**config.mk**
```make
export PLATFORM = ihp-sg13g2
export DESIGN_NAME = pong_engine
export DESIGN_NICKNAME = d
export VERILOG_FILES = /design/src/rtl/pong_pkg.sv /design/src/rtl/pong_tick_gen.sv /design/src/rtl/pong_engine.sv
export SDC_FILE = /design/constraint.sdc
export NUM_CORES = 1
export LEC_CHECK = 0
export BUFFER_PORTS_ARGS = -buffer_cell sg13g2_buf_2
export CAP_MARGIN = 40
export CELL_PAD_IN_SITES_DETAIL_PLACEMENT = 0
export CELL_PAD_IN_SITES_GLOBAL_PLACEMENT = 2
export CORE_MARGIN = 17
export CORE_UTILIZATION = 39
export CTS_CLUSTER_SIZE = 6
export DETAILED_ROUTE_END_ITERATION = 16
export HOLD_SLACK_MARGIN = 0.08
export PLACE_DENSITY_LB_ADDON = 0.05
export SYNTH_ARGS = -nofsm -noshare
export SYNTH_HDL_FRONTEND = slang
export SYNTH_SLANG_ARGS = --single-unit
export TNS_END_PERCENT = 30
```
**constraint.sdc**
```tcl
create_clock -name clk -period 2.4 [get_ports clk]
set_input_delay 0.48 -clock clk [delete_from_list [all_inputs] [get_ports clk]]
set_output_delay 0.48 -clock clk [all_outputs]
set_load 0.01 [all_outputs]
```
**src/rtl/pong_pkg.sv**
```systemverilog
// Shared encodings and default geometry for the Pong game core.
package pong_pkg;

    typedef enum logic [1:0] {
        ST_IDLE  = 2'd0,
        ST_SERVE = 2'd1,
        ST_PLAY  = 2'd2,
        ST_OVER  = 2'd3
    } state_t;

    localparam logic [1:0] KEY_UP   = 2'b10;
    localparam logic [1:0] KEY_DOWN = 2'b01;

    localparam logic DIR_RIGHT = 1'b1;
    localparam logic DIR_LEFT  = 1'b0;
    localparam logic DIR_DOWN  = 1'b1;
    localparam logic DIR_UP    = 1'b0;

    localparam int DEF_SCREEN_W   = 640;
    localparam int DEF_SCREEN_H   = 480;
    localparam int DEF_PAD_H      = 64;
    localparam int DEF_PAD_W      = 8;
    localparam int DEF_PAD_DIST   = 16;
    localparam int DEF_BALL_SIZE  = 8;
    localparam int DEF_TICK_DIV   = 18;
    localparam int DEF_PAD_STEP   = 2;
    localparam int DEF_SPEED_MAX  = 3;
    localparam int DEF_SERVE_DLY  = 60;
    localparam int DEF_MAX_SCORE  = 9;

endpackage

```
**src/rtl/pong_tick_gen.sv**
```systemverilog
// Free-running game-tick divider: one-clock pulse every 2^TICK_DIV clocks.
module pong_tick_gen #(
    parameter int TICK_DIV = 18
) (
    input  logic i_clk,
    input  logic i_rst,
    output logic o_tick
);

    logic [TICK_DIV-1:0] r_cnt;

    always_ff @(posedge i_clk) begin
        if (i_rst) r_cnt <= '0;
        else       r_cnt <= r_cnt + 1'b1;
    end

    assign o_tick = &r_cnt;

endmodule

```
**src/rtl/pong_engine.sv**
```systemverilog
// Pong game core: paddles, ball motion, collisions, scoring and match sequencing.
module pong_engine
    import pong_pkg::*;
#(
    parameter int SCREEN_W    = DEF_SCREEN_W,
    parameter int SCREEN_H    = DEF_SCREEN_H,
    parameter int PAD_H       = DEF_PAD_H,
    parameter int PAD_W       = DEF_PAD_W,
    parameter int PAD_DIST    = DEF_PAD_DIST,
    parameter int BALL_SIZE   = DEF_BALL_SIZE,
    parameter int TICK_DIV    = DEF_TICK_DIV,
    parameter int PAD_STEP    = DEF_PAD_STEP,
    parameter int SPEED_MAX   = DEF_SPEED_MAX,
    parameter int SERVE_DELAY = DEF_SERVE_DLY,
    parameter int MAX_SCORE   = DEF_MAX_SCORE
) (
    input  logic       clk,
    input  logic       rst,
    input  logic [1:0] keys_left,
    input  logic [1:0] keys_right,
    input  logic       start,
    output logic [9:0] pad_left,
    output logic [9:0] pad_right,
    output logic [9:0] ball_x,
    output logic [8:0] ball_y,
    output logic [3:0] score_left,
    output logic [3:0] score_right,
    output logic [1:0] state,
    output logic       winner,
    output logic       frame_tick
);

    localparam int SPD_W = $clog2(SPEED_MAX + 1);
    localparam int SRV_W = $clog2(SERVE_DELAY + 1);

    localparam logic signed [10:0] C_PAD_MAX = 11'(SCREEN_H - PAD_H);
    localparam logic signed [10:0] C_STEP    = 11'(PAD_STEP);
    localparam logic signed [10:0] C_PAD_H   = 11'(PAD_H);
    localparam logic signed [10:0] C_BALL    = 11'(BALL_SIZE);
    localparam logic signed [10:0] C_LF      = 11'(PAD_DIST + PAD_W);
    localparam logic signed [10:0] C_RF      = 11'(SCREEN_W - PAD_DIST - PAD_W - BALL_SIZE);
    localparam logic signed [10:0] C_BX_MAX  = 11'(SCREEN_W - BALL_SIZE);
    localparam logic signed [10:0] C_BY_MAX  = 11'(SCREEN_H - BALL_SIZE);

    localparam logic [9:0] PAD_INIT = 10'((SCREEN_H - PAD_H) / 2);
    localparam logic [9:0] BX_C     = 10'((SCREEN_W - BALL_SIZE) / 2);
    localparam logic [8:0] BY_C     = 9'((SCREEN_H - BALL_SIZE) / 2);

    logic             w_tick;
    logic [9:0]       r_pad_l, r_pad_r, w_pad_l_n, w_pad_r_n;
    logic [9:0]       r_bx, w_bx_n;
    logic [8:0]       r_by, w_by_n;
    logic             r_vx, w_vx_n, r_vy, w_vy_n;
    logic [SPD_W-1:0] r_spd, w_spd_n, w_spd_mv;
    logic [3:0]       r_sl, w_sl_n, r_sr, w_sr_n;
    state_t           r_state, w_state_n;
    logic             r_win, w_win_n;
    logic [SRV_W-1:0] r_srv, w_srv_n;

    logic signed [10:0] w_x, w_y, w_pl, w_pr, w_sp, w_x_mv, w_y_mv;
    logic               w_vx_mv, w_vy_mv, w_ov_l, w_ov_r, w_pt_l, w_pt_r;

    function automatic logic [9:0] pad_next(input logic [9:0] pad, input logic [1:0] keys);
        logic signed [10:0] p;
        p = signed'({1'b0, pad});
        if (keys == KEY_UP) begin
            p = p - C_STEP;
            if (p < 11'sd0) p = 11'sd0;
        end else if (keys == KEY_DOWN) begin
            p = p + C_STEP;
            if (p > C_PAD_MAX) p = C_PAD_MAX;
        end
        return 10'(p);
    endfunction

    function automatic logic [SPD_W-1:0] spd_up(input logic [SPD_W-1:0] s);
        return (s == SPD_W'(SPEED_MAX)) ? s : s + SPD_W'(1);
    endfunction

    pong_tick_gen #(.TICK_DIV(TICK_DIV)) u_tick (
        .i_clk  (clk),
        .i_rst  (rst),
        .o_tick (w_tick)
    );

    // Candidate ball motion for a PLAY tick; collisions use the pre-update paddles.
    always_comb begin
        w_x      = signed'({1'b0, r_bx});
        w_y      = signed'({2'b00, r_by});
        w_pl     = signed'({1'b0, r_pad_l});
        w_pr     = signed'({1'b0, r_pad_r});
        w_sp     = signed'(11'(r_spd));
        w_ov_l   = (w_y + C_BALL > w_pl) && (w_y < w_pl + C_PAD_H);
        w_ov_r   = (w_y + C_BALL > w_pr) && (w_y < w_pr + C_PAD_H);
        w_x_mv   = (r_vx == DIR_RIGHT) ? w_x + w_sp : w_x - w_sp;
        w_vx_mv  = r_vx;
        w_spd_mv = r_spd;
        w_pt_l   = 1'b0;
        w_pt_r   = 1'b0;
        if (r_vx == DIR_LEFT) begin
            if (w_x_mv <= C_LF) begin
                if (w_ov_l) begin
                    w_x_mv   = C_LF;
                    w_vx_mv  = DIR_RIGHT;
                    w_spd_mv = spd_up(r_spd);
                end else if (w_x_mv < 11'sd0) begin
                    w_pt_r = 1'b1;
                end
            end
        end else begin
            if (w_x_mv >= C_RF) begin
                if (w_ov_r) begin
                    w_x_mv   = C_RF;
                    w_vx_mv  = DIR_LEFT;
                    w_spd_mv = spd_up(r_spd);
                end else if (w_x_mv >= C_BX_MAX) begin
                    w_pt_l = 1'b1;
                end
            end
        end
        w_y_mv  = (r_vy == DIR_DOWN) ? w_y + 11'sd1 : w_y - 11'sd1;
        w_vy_mv = r_vy;
        if (w_y_mv >= C_BY_MAX) begin
            w_y_mv  = C_BY_MAX;
            w_vy_mv = DIR_UP;
        end else if (w_y_mv <= 11'sd0) begin
            w_y_mv  = 11'sd0;
            w_vy_mv = DIR_DOWN;
        end
    end

    always_comb begin
        w_state_n = r_state;
        w_srv_n   = r_srv;
        w_pad_l_n = r_pad_l;
        w_pad_r_n = r_pad_r;
        w_bx_n    = r_bx;
        w_by_n    = r_by;
        w_vx_n    = r_vx;
        w_vy_n    = r_vy;
        w_spd_n   = r_spd;
        w_sl_n    = r_sl;
        w_sr_n    = r_sr;
        w_win_n   = r_win;
        if (w_tick) begin
            case (r_state)
                ST_IDLE: begin
                    if (start) begin
                        w_state_n = ST_SERVE;
                        w_srv_n   = '0;
                    end
                end
                ST_SERVE: begin
                    w_pad_l_n = pad_next(r_pad_l, keys_left);
                    w_pad_r_n = pad_next(r_pad_r, keys_right);
                    if (r_srv == SRV_W'(SERVE_DELAY - 1)) begin
                        w_state_n = ST_PLAY;
                        w_srv_n   = '0;
                    end else begin
                        w_srv_n = r_srv + SRV_W'(1);
                    end
                end
                ST_PLAY: begin
                    w_pad_l_n = pad_next(r_pad_l, keys_left);
                    w_pad_r_n = pad_next(r_pad_r, keys_right);
                    if (w_pt_l || w_pt_r) begin
                        if (w_pt_r) w_sr_n = r_sr + 4'd1;
                        else        w_sl_n = r_sl + 4'd1;
                        if ((w_pt_r ? r_sr : r_sl) + 4'd1 == 4'(MAX_SCORE)) begin
                            w_state_n = ST_OVER;
                            w_win_n   = w_pt_r;
                        end else begin
                            // Next serve heads toward whoever conceded.
                            w_state_n = ST_SERVE;
                            w_srv_n   = '0;
                            w_bx_n    = BX_C;
                            w_by_n    = BY_C;
                            w_spd_n   = SPD_W'(1);
                            w_vx_n    = w_pt_r ? DIR_LEFT : DIR_RIGHT;
                        end
                    end else begin
                        w_bx_n  = 10'(w_x_mv);
                        w_by_n  = 9'(w_y_mv);
                        w_vx_n  = w_vx_mv;
                        w_vy_n  = w_vy_mv;
                        w_spd_n = w_spd_mv;
                    end
                end
                ST_OVER: begin
                    if (start) begin
                        w_state_n = ST_SERVE;
                        w_srv_n   = '0;
                        w_sl_n    = 4'd0;
                        w_sr_n    = 4'd0;
                        w_win_n   = 1'b0;
                        w_bx_n    = BX_C;
                        w_by_n    = BY_C;
                        w_spd_n   = SPD_W'(1);
                    end
                end
                default: ;
            endcase
        end
    end

    always_ff @(posedge clk) begin
        if (rst) begin
            r_state <= ST_IDLE;
            r_srv   <= '0;
            r_pad_l <= PAD_INIT;
            r_pad_r <= PAD_INIT;
            r_bx    <= BX_C;
            r_by    <= BY_C;
            r_vx    <= DIR_RIGHT;
            r_vy    <= DIR_DOWN;
            r_spd   <= SPD_W'(1);
            r_sl    <= 4'd0;
            r_sr    <= 4'd0;
            r_win   <= 1'b0;
        end else begin
            r_state <= w_state_n;
            r_srv   <= w_srv_n;
            r_pad_l <= w_pad_l_n;
            r_pad_r <= w_pad_r_n;
            r_bx    <= w_bx_n;
            r_by    <= w_by_n;
            r_vx    <= w_vx_n;
            r_vy    <= w_vy_n;
            r_spd   <= w_spd_n;
            r_sl    <= w_sl_n;
            r_sr    <= w_sr_n;
            r_win   <= w_win_n;
        end
    end

    assign pad_left    = r_pad_l;
    assign pad_right   = r_pad_r;
    assign ball_x      = r_bx;
    assign ball_y      = r_by;
    assign score_left  = r_sl;
    assign score_right = r_sr;
    assign state       = r_state;
    assign winner      = r_win;
    assign frame_tick  = w_tick;

endmodule

```
==> reports/metrics.cfg, run 1 <==
[cells_and_area]
final_cell_area_mm2 = 0.0140
num_antenna_cells = 0
fin_util_pct = 45.5
final_nets = 1135
num-fill-cells = 1956
syn_to_final_growth_pct = 14.0
register_area_mm2 = 0.00372
multi_input_area_mm2 = 0.00731
drive_gt1_share_pct = 8.67

[floorplan]
die_x_um = 211
initial_utilization_pct = 40.0
dieArea_mm2 = 0.0447
die_y_um = 211
io_pins = 58
rows = 46
taps = 0
core-area_mm2 = 0.0307

[logic_synthesis]
synth.top_cells.by_count = 116 x nor2_1, 85 x o21ai_1, 77 x nand2_1, 76 x dfrbpq_1, 69 x a21oi_1
ys_seq_elements = 76
synthTopCellsByArea = dfrbpq_1 30%, nor2_1 6.9%, o21ai_1 6.3%
synth_most_common_cell = nor2_1
synth_cell_types = 39
synth_flop_cell = dfrbpq_1
yosysWarnings = 1
synth_top_area_share_pct = 30.3
synth_cells = 966
syn_area_mm2 = 0.0123
yosys.area.top_type = dfrbpq_1
synth_area_per_cell_um2 = 12.7
seq_area_frac_synth_pct = 30.3

[worst_hold_path]
holdCritPathClass = reg2reg
min_from = u_tick.r_cnt[0]$_SDFF_PP0_

[clocking]
path_clk_slew_ns = 0.03
cts_made_buffers = 17
cts_tree = done
htree_num_levels = 4
cts_buffer_depth = 2
clk_latency_ns = 0.30
clock_sinks = 76
ctsRootBufferMaster = buf_8

[drt]
drc_errors = 0
drt_iter0_markers = 291
wl_metal2_mm = 14.1
firstDrtPassIters = 4
wirelength_mm = 27.6
vias_per_cell = 6.07
drt-wirelength-per-cell_um = 24.5
num_vias = 6860
routed-wl-metal4_um = 618
drtAntennaViolNets = 0
wl_metal3_mm = 12.9

[worst_setup_path]
worst_r2r_startpoint = ball_x[0]$_SDFFE_PP0P_
cp_max_fo = 8
crit_path_start_kind = flop
setup.worst_path.start = ball_x[0]$_SDFFE_PP0P_
critPathKind = reg2reg
cp-end-kind = flop
arrival_ns = 2.39
worstPathRequired_ns = 2.57

[place]
place.gp.congestion = 0.462
dp_hpwl_mm = 22.0
place_ws_ns = 0.118
port_buffers = 55
place_area_mm2 = 0.0131

[sta]
fin_worst_skew_ns = 0.00416
finalSetupViolCount = 0
finalCritPeriodShare_pct = 92.5
tns_ns = 0
tightest_slew_ns = 0.400
layout_min_cycle_time_ns = 2.22
worst_hold_slack_ns = 0.308
slew-limit-headroom_pct = 84.1
hold_viol_final = 0
final_max_slew_viol_count = 0
drv_fanout = 1
max_freq_mhz = 450
setup_ws_ns = 0.179

[run]
drv_cap = 0

[global_routing]
grt.total_usage_pct = 8.22
grt_pass1_wl_mm = 43.4
metal2_usage_pct = 19.1
grt_max_degree = 17
globalRoute.busiestLayer = Metal2
use_metal3_pct = 14.2
first_global_vias = 6990
antenna_found_initial = 0
grt_overflow = 0
grtUsagemetal4_pct = 0.0593

[status]
violations = fanout limit
status = finished, violations left

[power]
power.leakage_nw = 1090
powerDensity_mw_per_mm2 = 230
ir_drop_uv = 5740

-- worst max-delay path, stage by stage, from the launching register on --
cell      delay (ns)
dfrbpq_1        0.27
nor2_2          0.10
o21ai_1         0.13
and4_1          0.25
xnor2_1         0.13
a221oi_1        0.25
a22oi_1         0.15
a22oi_1         0.16
o21ai_1         0.10
buf_2           0.13
buf_1           0.12
or4_1           0.21
a21oi_1         0.07
-- flip-flops by register name, indices dropped and copies added (netlist names) --
| signal | count |
|---|---|
| u_tick.r_cnt | 18 |
| ball_x | 10 |
| ball_y | 9 |
| pad_left | 9 |
| pad_right | 9 |
| r_srv | 6 |
| score_left | 4 |
| score_right | 4 |
| r_spd | 2 |
| state | 2 |
| r_vx | 1 |
| r_vy | 1 |
| winner | 1 |
-- logic make-up after synthesis --
family / after synthesis / share of synthesized area, %
AOI/OAI and AO/OA: 216 / 17.8
muxes: 13 / 2.57
and+or+nand+nor: 475 / 34.7
buffers and inverters: 146 / 9.97
xor gates and xnor gates: 38 / 4.49
other: 2 / 0.118
DFF: 76 / 30.3
-- path summary, 6_finish.rpt --
kind | to | slack [ns] | depth (start not counted)
worst min register to register | u_tick.r_cnt[0]$_SDFF_PP0_ | 0.31 | 1
worst max-delay path | ball_x[1]$_SDFFE_PP0P_ | 0.18 | 12
worst min-delay path | u_tick.r_cnt[0]$_SDFF_PP0_ | 0.31 | 1
worst max register to register | ball_x[1]$_SDFFE_PP0P_ | 0.18 | 12
-- placed cells by master (no fill, tap or decap), drive strengths merged, types with 22 or more instances in the layout --
cell type | Yosys | layout
nor2 | 119 | 119
and2 | 24 | 24
nand4 | 30 | 30
nand2 | 79 | 79
nand3 | 42 | 42
dfrbpq | 76 | 76
a221oi | 23 | 23
xnor2 | 23 | 23
nor2b | 25 | 25
buf | 102 | 186
o21ai | 85 | 85
inv | 44 | 48
a21oi | 71 | 71
nand2b | 43 | 43
a22oi | 22 | 22
tiehi | 1 | 76
nor3 | 50 | 50
-- metal layers --
layer	vias up	part of all wire (%)
Metal4	0	2.2
Metal1	3642	-
Metal5	-	0
Metal3	95	47
Metal2	3123	51
-- repair_timing --
item | 4_1_cts | 5_1_grt
setup endpoints to repair | 0 | 31
setup buffers | 0 | 7
hold buffers | 0 | 0
resized for setup | 0 | 3
-- metrics by stage --
| stage | total power [mW] | instances |
|---|---|---|
| after floorplan | 1.75 | 1042 |
| after global placement | 1.77 | 1102 |
| after detailed placement | 1.77 | 1102 |
| after CTS | 3.24 | 1123 |
| after global routing | 3.32 | 1130 |
| final | 3.22 | 1130 |
-- final cells by class --
class	count	area share (%)
flip-flops and latches	76	26.6
multi-input cells	742	52.3
clock buffers	17	5.36
repair buffers	169	9.81
clock inverters	4	0.156
inverters	44	1.71
tie cells	78	4.05
-- where the power goes --
part | total, mW | internal (mW) | switching, mW
clock | 1.46 | 1.00 | 0.452
combinational | 0.0822 | 0.0233 | 0.0587
sequential | 1.68 | 1.68 | 0.00290
Note: power is estimated with default switching activity, not from simulation.
==> run 2, diff against run 1 <==
Settings changed: ABC_AREA set to 1, CORE_ASPECT_RATIO set to 0.9, CORE_UTILIZATION 39 to 37.
Clock period 2.4 ns to 2.37 ns, I/O delays scaled along.
==> run 2 against run 1 <==
  * The flow still finishes with violations (fanout limit)
  * Utilization grew 1.4 points
  * Sequential power is essentially flat
  * Sequential cell count is the same
  * Global-route usage shrank 0.43 points
  * Clock skew grew 0.0044 ns
  * Synthesized area shrank 15%
  * Combinational power shrank 29%
  * Clock power is essentially flat
  * Non-clock buffer count shrank 22
  * Fmax shrank 3.3%
==> reports/metrics.cfg, run 2 <==
[drt]
routed-wl-metal4_um = 317  ; -49%
vias_per_cell = 5.63  ; -7.3%
num_vias = 5910  ; -14%
drt_iter0_markers = 223  ; -23%
drc_errors = 0  ; unchanged
wirelength_mm = 23.3  ; -16%
wl_metal2_mm = 12.6  ; -10%
firstDrtPassIters = 4  ; unchanged
drt-wirelength-per-cell_um = 22.2  ; -9.2%
drtAntennaViolNets = 0  ; unchanged
wl_metal3_mm = 10.4  ; -20%

[logic_synthesis]
synth_cells = 841  ; -13%
seq_area_frac_synth_pct = 35.7  ; +5.3 points
synth_area_per_cell_um2 = 12.4  ; -2.3%
ys_seq_elements = 76  ; unchanged
yosys.area.top_type = dfrbpq_1
synthTopCellsByArea = dfrbpq_1 36%, nand2_1 7.9%, nor2_1 6.9%
synth_flop_cell = dfrbpq_1
yosysWarnings = 1  ; unchanged
synth_cell_types = 36  ; -7.7%
syn_area_mm2 = 0.0104  ; -15%
synth_most_common_cell = nand2_1
synth_top_area_share_pct = 35.7  ; +5.3 points
synth.top_cells.by_count = 113 x nand2_1, 111 x inv_1, 99 x nor2_1

[cells_and_area]
stdcell_count = 1050  ; -7.1%
num-fill-cells = 1750  ; -11%
top_register = u_tick.r_cnt
num_antenna_cells = 0  ; unchanged
largest_reg_flops = 18  ; unchanged
final_cell_area_mm2 = 0.0129  ; -8.1%
final_cell_mix = 113 x inv_1, 105 x nand2_1, 95 x nor2_1
drive_gt1_share_pct = 15.0  ; +6.4 points
final_nets = 1055  ; -7.0%
syn_to_final_growth_pct = 23.1
fin_util_pct = 47.0  ; +1.4 points
layout_commonest_cell = inv_1

[power]
power.leakage_nw = 958  ; -12%
powerDensity_mw_per_mm2 = 250  ; +8.8%
ir_drop_uv = 18900  ; +230%

[run]
drv_cap = 0  ; unchanged

[floorplan]
dieArea_mm2 = 0.0408  ; -8.7%
rows = 41  ; -11%
io_pins = 58  ; unchanged
die_y_um = 193  ; -8.5%
initial_utilization_pct = 38.1  ; -1.8 points
taps = 0  ; unchanged
core-area_mm2 = 0.0274  ; -11%
die_x_um = 211  ; -0.15%

[global_routing]
grt.total_usage_pct = 7.79  ; -0.43 points
first_global_vias = 6052  ; -13%
antenna_found_initial = 0  ; unchanged
grt_overflow = 0  ; unchanged
grt_pass1_wl_mm = 37.2  ; -14%
grt_max_degree = 17  ; unchanged

[sta]
slew-limit-headroom_pct = 86.6  ; +2.5 points
finalCritPeriodShare_pct = 96.9  ; +4.4 points
tightest_slew_ns = 0.337  ; -0.0628 ns
rsz0062_at_grt = yes
final_max_slew_viol_count = 0  ; unchanged
tns_ns = 0  ; unchanged
max_freq_mhz = 436  ; -3.3%
drv_fanout = 1  ; unchanged
hold_viol_final = 0  ; unchanged
finalSetupViolCount = 0  ; unchanged
worst_hold_slack_ns = 0.306  ; -0.00188 ns
layout_min_cycle_time_ns = 2.30  ; +0.0754 ns
fin_worst_skew_ns = 0.00853  ; +0.00437 ns

[place]
dp_hpwl_mm = 18.7  ; -15%
dp_cells = 1005  ; -8.8%
place.gp.congestion = 0.483  ; +4.6%
place_area_mm2 = 0.0116  ; -12%
port_buffers = 55  ; unchanged

[worst_setup_path]
cp_common_cell = nand2_2
arrival_ns = 2.47  ; +0.08 ns
slowest_stage = dfrbpq_2
critical_path_buf_inv_count = 5  ; +3
cp_max_fo = 8  ; unchanged
worstPathRequired_ns = 2.55  ; -0.02 ns
cp-end-kind = flop
crit_path_start_kind = flop
crit_family = simple AND/OR/NAND/NOR gates
cp_slowest_stage_delay_ns = 0.25  ; -0.02 ns
critPathKind = reg2reg

[clocking]
ctsRootBufferMaster = buf_8
cts_tree = done
cts_buffer_depth = 2  ; unchanged
clock_sinks = 76  ; unchanged
clk_latency_ns = 0.30  ; about the same
path_clk_slew_ns = 0.03  ; about the same
cts_made_buffers = 17  ; unchanged
htree_num_levels = 4  ; unchanged
ctsHoldBuffers = 0  ; unchanged

[status]
status = finished, violations left
violations = fanout limit

[worst_hold_path]
holdCritPathClass = reg2reg

run 2: what timing repair did:
action	CTS	global route
pin swaps	0	22
cloned	0	0
setup buffers	0	24
resized for setup	5	48
setup endpoints to repair	3	49
run 2: metrics by stage:
step / power (mW) / setup slack (ns)
global placement: 1.77 / 0.0254
CTS: 3.25 / 0.0353
floorplan: 1.75 / 0.216
detailed placement: 1.77 / -0.0260
global route: 3.32 / -0.169
finish: 3.22 / 0.0740
run 2: layer usage:
layer	track usage, %	vias to the layer above	part of all wire (%)
Metal5	0	-	0.0043
Metal4	0	2	1.4
Metal3	12.7	77	44
Metal2	19.3	2661	54
Metal1	-	3170	-
run 2: logic make-up (layout without fill, tap and decap cells):
family                    count (synthesis)  in the layout  share of synthesized area, %
buffers and inverters                   152            285                          10.3
other                                     2             78                         0.139
AOI/OAI and AO/OA                       185            185                          16.8
DFF                                      76             76                          35.7
and+or+nand+nor                         379            379                          30.6
xor gates and xnor gates                 47             47                          6.53
run 2: worst reg2reg max path: stages (launching register included):
cell      delay (ns)
dfrbpq_2        0.25
inv_16          0.04
nor2b_2         0.09
nand2_2         0.05
nand3_1         0.11
a21oi_2         0.11
nor2b_2         0.04
nor2b_2         0.07
nand2_2         0.06
nand3_1         0.05
nand3_1         0.10
nand3_1         0.11
buf_1           0.09
nand3_1         0.09
nand2_2         0.07
nand3_1         0.12
buf_1           0.10
nand2_2         0.04
nand2_2         0.07
nor2b_2         0.07
nand2_2         0.06
nand2_2         0.11
inv_8           0.06
buf_8           0.09
a21oi_1         0.09
o21ai_1         0.07
run 2: layout make-up:
cell class	count	area, um2	area share, %
Timing Repair Buffer	147	1340	10.4
Clock buffer	17	749	5.83
Sequential cell	76	3730	29.0
Inverter	117	697	5.42
Tie cell	78	566	4.40
Clock inverter	4	21.8	0.169
Multi-Input combinational cell	611	5760	44.8
run 2: final timing paths:
path / from / endpoint / slack (ns) / cells after the start
worst max-delay path: r_vx$_SDFFE_PP1P_ / ball_y[5]$_SDFFE_PP1P_ / 0.07 / 25
worst min-delay path: winner$_SDFFE_PP0P_ / winner$_SDFFE_PP0P_ / 0.31 / 2
worst max register to register: r_vx$_SDFFE_PP1P_ / ball_y[5]$_SDFFE_PP1P_ / 0.07 / 25
worst min register to register: winner$_SDFFE_PP0P_ / winner$_SDFFE_PP0P_ / 0.31 / 2
run 2: power by group:
group          total [mW]  internal, mW  switching (mW)
logic              0.0582        0.0132          0.0449
clock network        1.46          1.01           0.448
registers            1.70          1.69         0.00200
==> run 3, diff against run 2 <==
Settings changed: MAX_ROUTING_LAYER set to Metal4, SYNTH_HIERARCHICAL set to 1.
==> run 3 against run 2 <==
  * The flow still finishes with violations (fanout limit)
  * Routed wire length up 4.1%
  * Clock-buffer cell count unchanged
  * Critical path depth decreased by 2
  * Largest power group unchanged
==> reports/metrics.cfg, run 3 <==
[status]
status = finished, violations left
violations = fanout limit

[logic_synthesis]
synth_area_per_cell_um2 = 12.0  ; -3.6%
seq_area_frac_synth_pct = 35.5  ; -0.15 points
synthTopCellsByArea = dfrbpq_1 36%, nand2_1 10%, nor2_1 8.3%
synth_flop_cell = dfrbpq_1
synth_most_common_cell = nand2_1
syn_area_mm2 = 0.0105  ; +0.42%
synth_cell_types = 34  ; -5.6%
ys_seq_elements = 76  ; unchanged
synth_simple_gate_area_share_pct = 33.9  ; +3.3 points
yosys.area_share.xor_xnor_pct = 5.81  ; -0.72 points
yosysWarnings = 4  ; +3
synth-compound-area-share_pct = 14.4  ; -2.4 points
synth.top_cells.by_count = 144 x nand2_1, 135 x inv_1, 120 x nor2_1, 76 x dfrbpq_1
synth_comb_area_leader = simple AND/OR/NAND/NOR gates
synth_cells = 876  ; +4.2%
yosys.area.top_type = dfrbpq_1
synth_top_area_share_pct = 35.5  ; -0.15 points
synth_mux_area_share_pct = 0  ; unchanged

[floorplan]
dieArea_mm2 = 0.0410  ; +0.34%
core-area_mm2 = 0.0275  ; +0.27%
taps = 0  ; unchanged
die_y_um = 194  ; +0.17%
die_x_um = 211  ; +0.17%
rows = 41  ; unchanged
initial_utilization_pct = 38.2  ; +0.055 points
io_pins = 58  ; unchanged

[clocking]
cts_made_buffers = 17  ; unchanged
ctsHoldBuffers = 0  ; unchanged
clk_latency_ns = 0.30  ; about the same
cts_tree = done
htree_num_levels = 4  ; unchanged
clock_sinks = 76  ; unchanged
path_clk_slew_ns = 0.03  ; about the same
cts_buffer_depth = 2  ; unchanged
ctsRootBufferMaster = buf_8

[drt]
wirelength_mm = 24.3  ; +4.1%
drt-wirelength-per-cell_um = 22.4  ; +0.66%
vias_per_cell = 5.49  ; -2.4%
wl_metal3_mm = 11.6  ; +12%
wl_metal2_mm = 12.2  ; -3.5%
drtAntennaViolNets = 0  ; unchanged
num_vias = 5963  ; +0.90%
drt_iter0_markers = 238  ; +6.7%
drc_errors = 0  ; unchanged
routed-wl-metal4_um = 430  ; +36%
top_layer = Metal4
firstDrtPassIters = 4  ; unchanged

[cells_and_area]
layout_commonest_cell = inv_1
num_antenna_cells = 0  ; unchanged
multi_input_area_mm2 = 0.00582  ; +1.2%
drive_gt1_share_pct = 15.5  ; +0.42 points
register_area_mm2 = 0.00373  ; about the same
stdcell_count = 1086  ; +3.4%
final_cell_mix = 137 x inv_1, 126 x nand2_1, 116 x nor2_1
largest_reg_flops = 18  ; unchanged
num-fill-cells = 1770  ; +1.1%
top_register = u_tick/r_cnt
syn_to_final_growth_pct = 23.9
final_nets = 1091  ; +3.4%

[worst_setup_path]
crit_path_start_kind = flop
worstPathRequired_ns = 2.54  ; about the same
slowest_stage = dfrbpq_2
cp_slowest_stage_delay_ns = 0.19  ; -0.06 ns
crit_path_cell_trace = inv_4 > nor2b_2 > nand2_2 > nand3_1 > a21oi_2 > nor2b_2 > nor2b_2 > nand2_2 > nand3_1 > nand3_1 > nand3_1 > nand2_2 > nand3_1 > nand2_2 > nand3_1 > nand2_1 > nand2_2 > nor2b_2 > a21oi_2 > buf_8 > buf_8 > o21ai_1 > nand2_1
critPathKind = reg2reg
cp_common_cell = nand3_1
arrival_ns = 2.48  ; about the same
cp_max_fo = 8  ; unchanged
cp-end-kind = flop

[global_routing]
first_global_vias = 6138  ; +1.4%
grt.total_usage_pct = 11.1  ; +3.3 points
grt_pass1_wl_mm = 38.0  ; +2.2%
grt_overflow = 0  ; unchanged
antenna_found_initial = 0  ; unchanged
grt_max_degree = 17  ; unchanged

[power]
p_comb_share_pct = 1.7  ; about the same
internal_power_mw = 2.72  ; about the same
power.leakage_nw = 950  ; -0.74%
ir_drop_uv = 4880  ; -74%
powerDensity_mw_per_mm2 = 248  ; -0.91%
switching_share_pct = 15.5  ; +0.16 points
clockPowerShare_pct = 45.7  ; +0.2 points
pwr-share-seq_pct = 52.6  ; about the same
switchingPower_mw = 0.501  ; +1.2%

[sta]
layout_min_cycle_time_ns = 2.31  ; +0.0129 ns
max_freq_mhz = 433  ; -0.56%
final_max_slew_viol_count = 0  ; unchanged
tightest_slew_ns = 0.345  ; +0.00804 ns
hold_viol_final = 0  ; unchanged
fin_worst_skew_ns = 0.00410  ; -0.00443 ns
finalSetupViolCount = 0  ; unchanged
drv_fanout = 1  ; unchanged
worst_hold_slack_ns = 0.270  ; -0.0354 ns
slew-limit-headroom_pct = 86.2  ; -0.32 points
finalCritPeriodShare_pct = 97.4  ; +0.54 points
rsz0062_at_grt = yes

[place]
dp_cells = 1027  ; +2.2%
port_buffers = 55  ; unchanged
place.gp.congestion = 0.567  ; +17%
dp_hpwl_mm = 19.1  ; +2.1%

[run]
drv_cap = 0  ; unchanged

[worst_hold_path]
holdCritPathClass = reg2reg

run 3: cell count changes after synthesis, sizes merged, moves of 4 or more:
cell	change
a21oi	-8
nor3	-7
nand2	+28
nor2b	-7
inv	+21
nor2	+22
xor2	-4
a22oi	-14
a221oi	+4
nand3	+14
o21ai	-10
run 3: kinds of logic after synthesis:
logic type / count (synthesis)
AO/OA/AOI/OAI: 157
buffers and inverters: 170
other: 3
AND/OR/NAND/NOR: 428
XOR/XNOR: 42
flip-flops: 76
run 3: metrics by stage:
step | area [um2] | util (%) | setup slack, ns | power (mW) | TNS [ns]
3_5_place_dp | 11700 | 42.5 | -0.0592 | 1.76 | -0.148
3_3_place_gp | 11700 | 42.5 | -0.00771 | 1.76 | -0.00771
5_1_grt | 13000 | 47.3 | -0.108 | 3.31 | -2.12
2_1_floorplan | 11000 | - | 0.119 | 1.74 | 0
4_1_cts | 12500 | 45.4 | -0.0108 | 3.25 | -0.0108
6_report | 13000 | 47.3 | 0.0611 | 3.22 | 0
run 3: routing by layer:
metal / vias up / GRT usage (%)
Metal5: - / -
Metal4: 0 / 0
Metal2: 2679 / 18.1
Metal1: 3202 / -
Metal3: 82 / 14.2
run 3: timing repair:
action                     in CTS  in global routing
setup buffers                   3                 35
pin swaps                       2                 27
hold endpoints to repair        0                  0
resized for setup               3                 53
setup endpoints to repair      10                 57
run 3: path summary, 6_finish.rpt:
check / from / end / slack, ns / cells past startpoint
worst min-delay path: u_tick/r_cnt[0]$_SDFF_PP0_ / u_tick/r_cnt[0]$_SDFF_PP0_ / 0.27 / 1
worst min register to register: u_tick/r_cnt[0]$_SDFF_PP0_ / u_tick/r_cnt[0]$_SDFF_PP0_ / 0.27 / 1
worst max register to register: r_vx$_SDFFE_PP1P_ / ball_x[2]$_SDFFE_PP1P_ / 0.06 / 23
worst max-delay path: r_vx$_SDFFE_PP1P_ / ball_x[2]$_SDFFE_PP1P_ / 0.06 / 23
run 3: final cells by class:
type	count	share of cell area (%)
multi-input cells	627	44.8
repair buffers	146	10.2
tie cells	78	4.36
inverters	138	5.99
flip-flops and latches	76	28.7
clock inverters	4	0.168
clock buffers	17	5.77
run 3: power by group through the flow:
stage / Sequential (mW) / Clock [mW] / Combinational (mW)
3_3_place_gp: 1.71 / 0 / 0.0517
5_1_grt: 1.70 / 1.56 / 0.0634
3_5_place_dp: 1.71 / 0 / 0.0524
6_report: 1.70 / 1.47 / 0.0543
4_1_cts: 1.69 / 1.50 / 0.0526
2_1_floorplan: 1.71 / 0 / 0.0354
run 3: critical path, delay by kind of cell, from the launching register on:
kind | cells | cell delay [ns]
compound gates | 3 | 0.29
buf+inv | 3 | 0.21
flops | 1 | 0.19
simple gates | 17 | 1.48
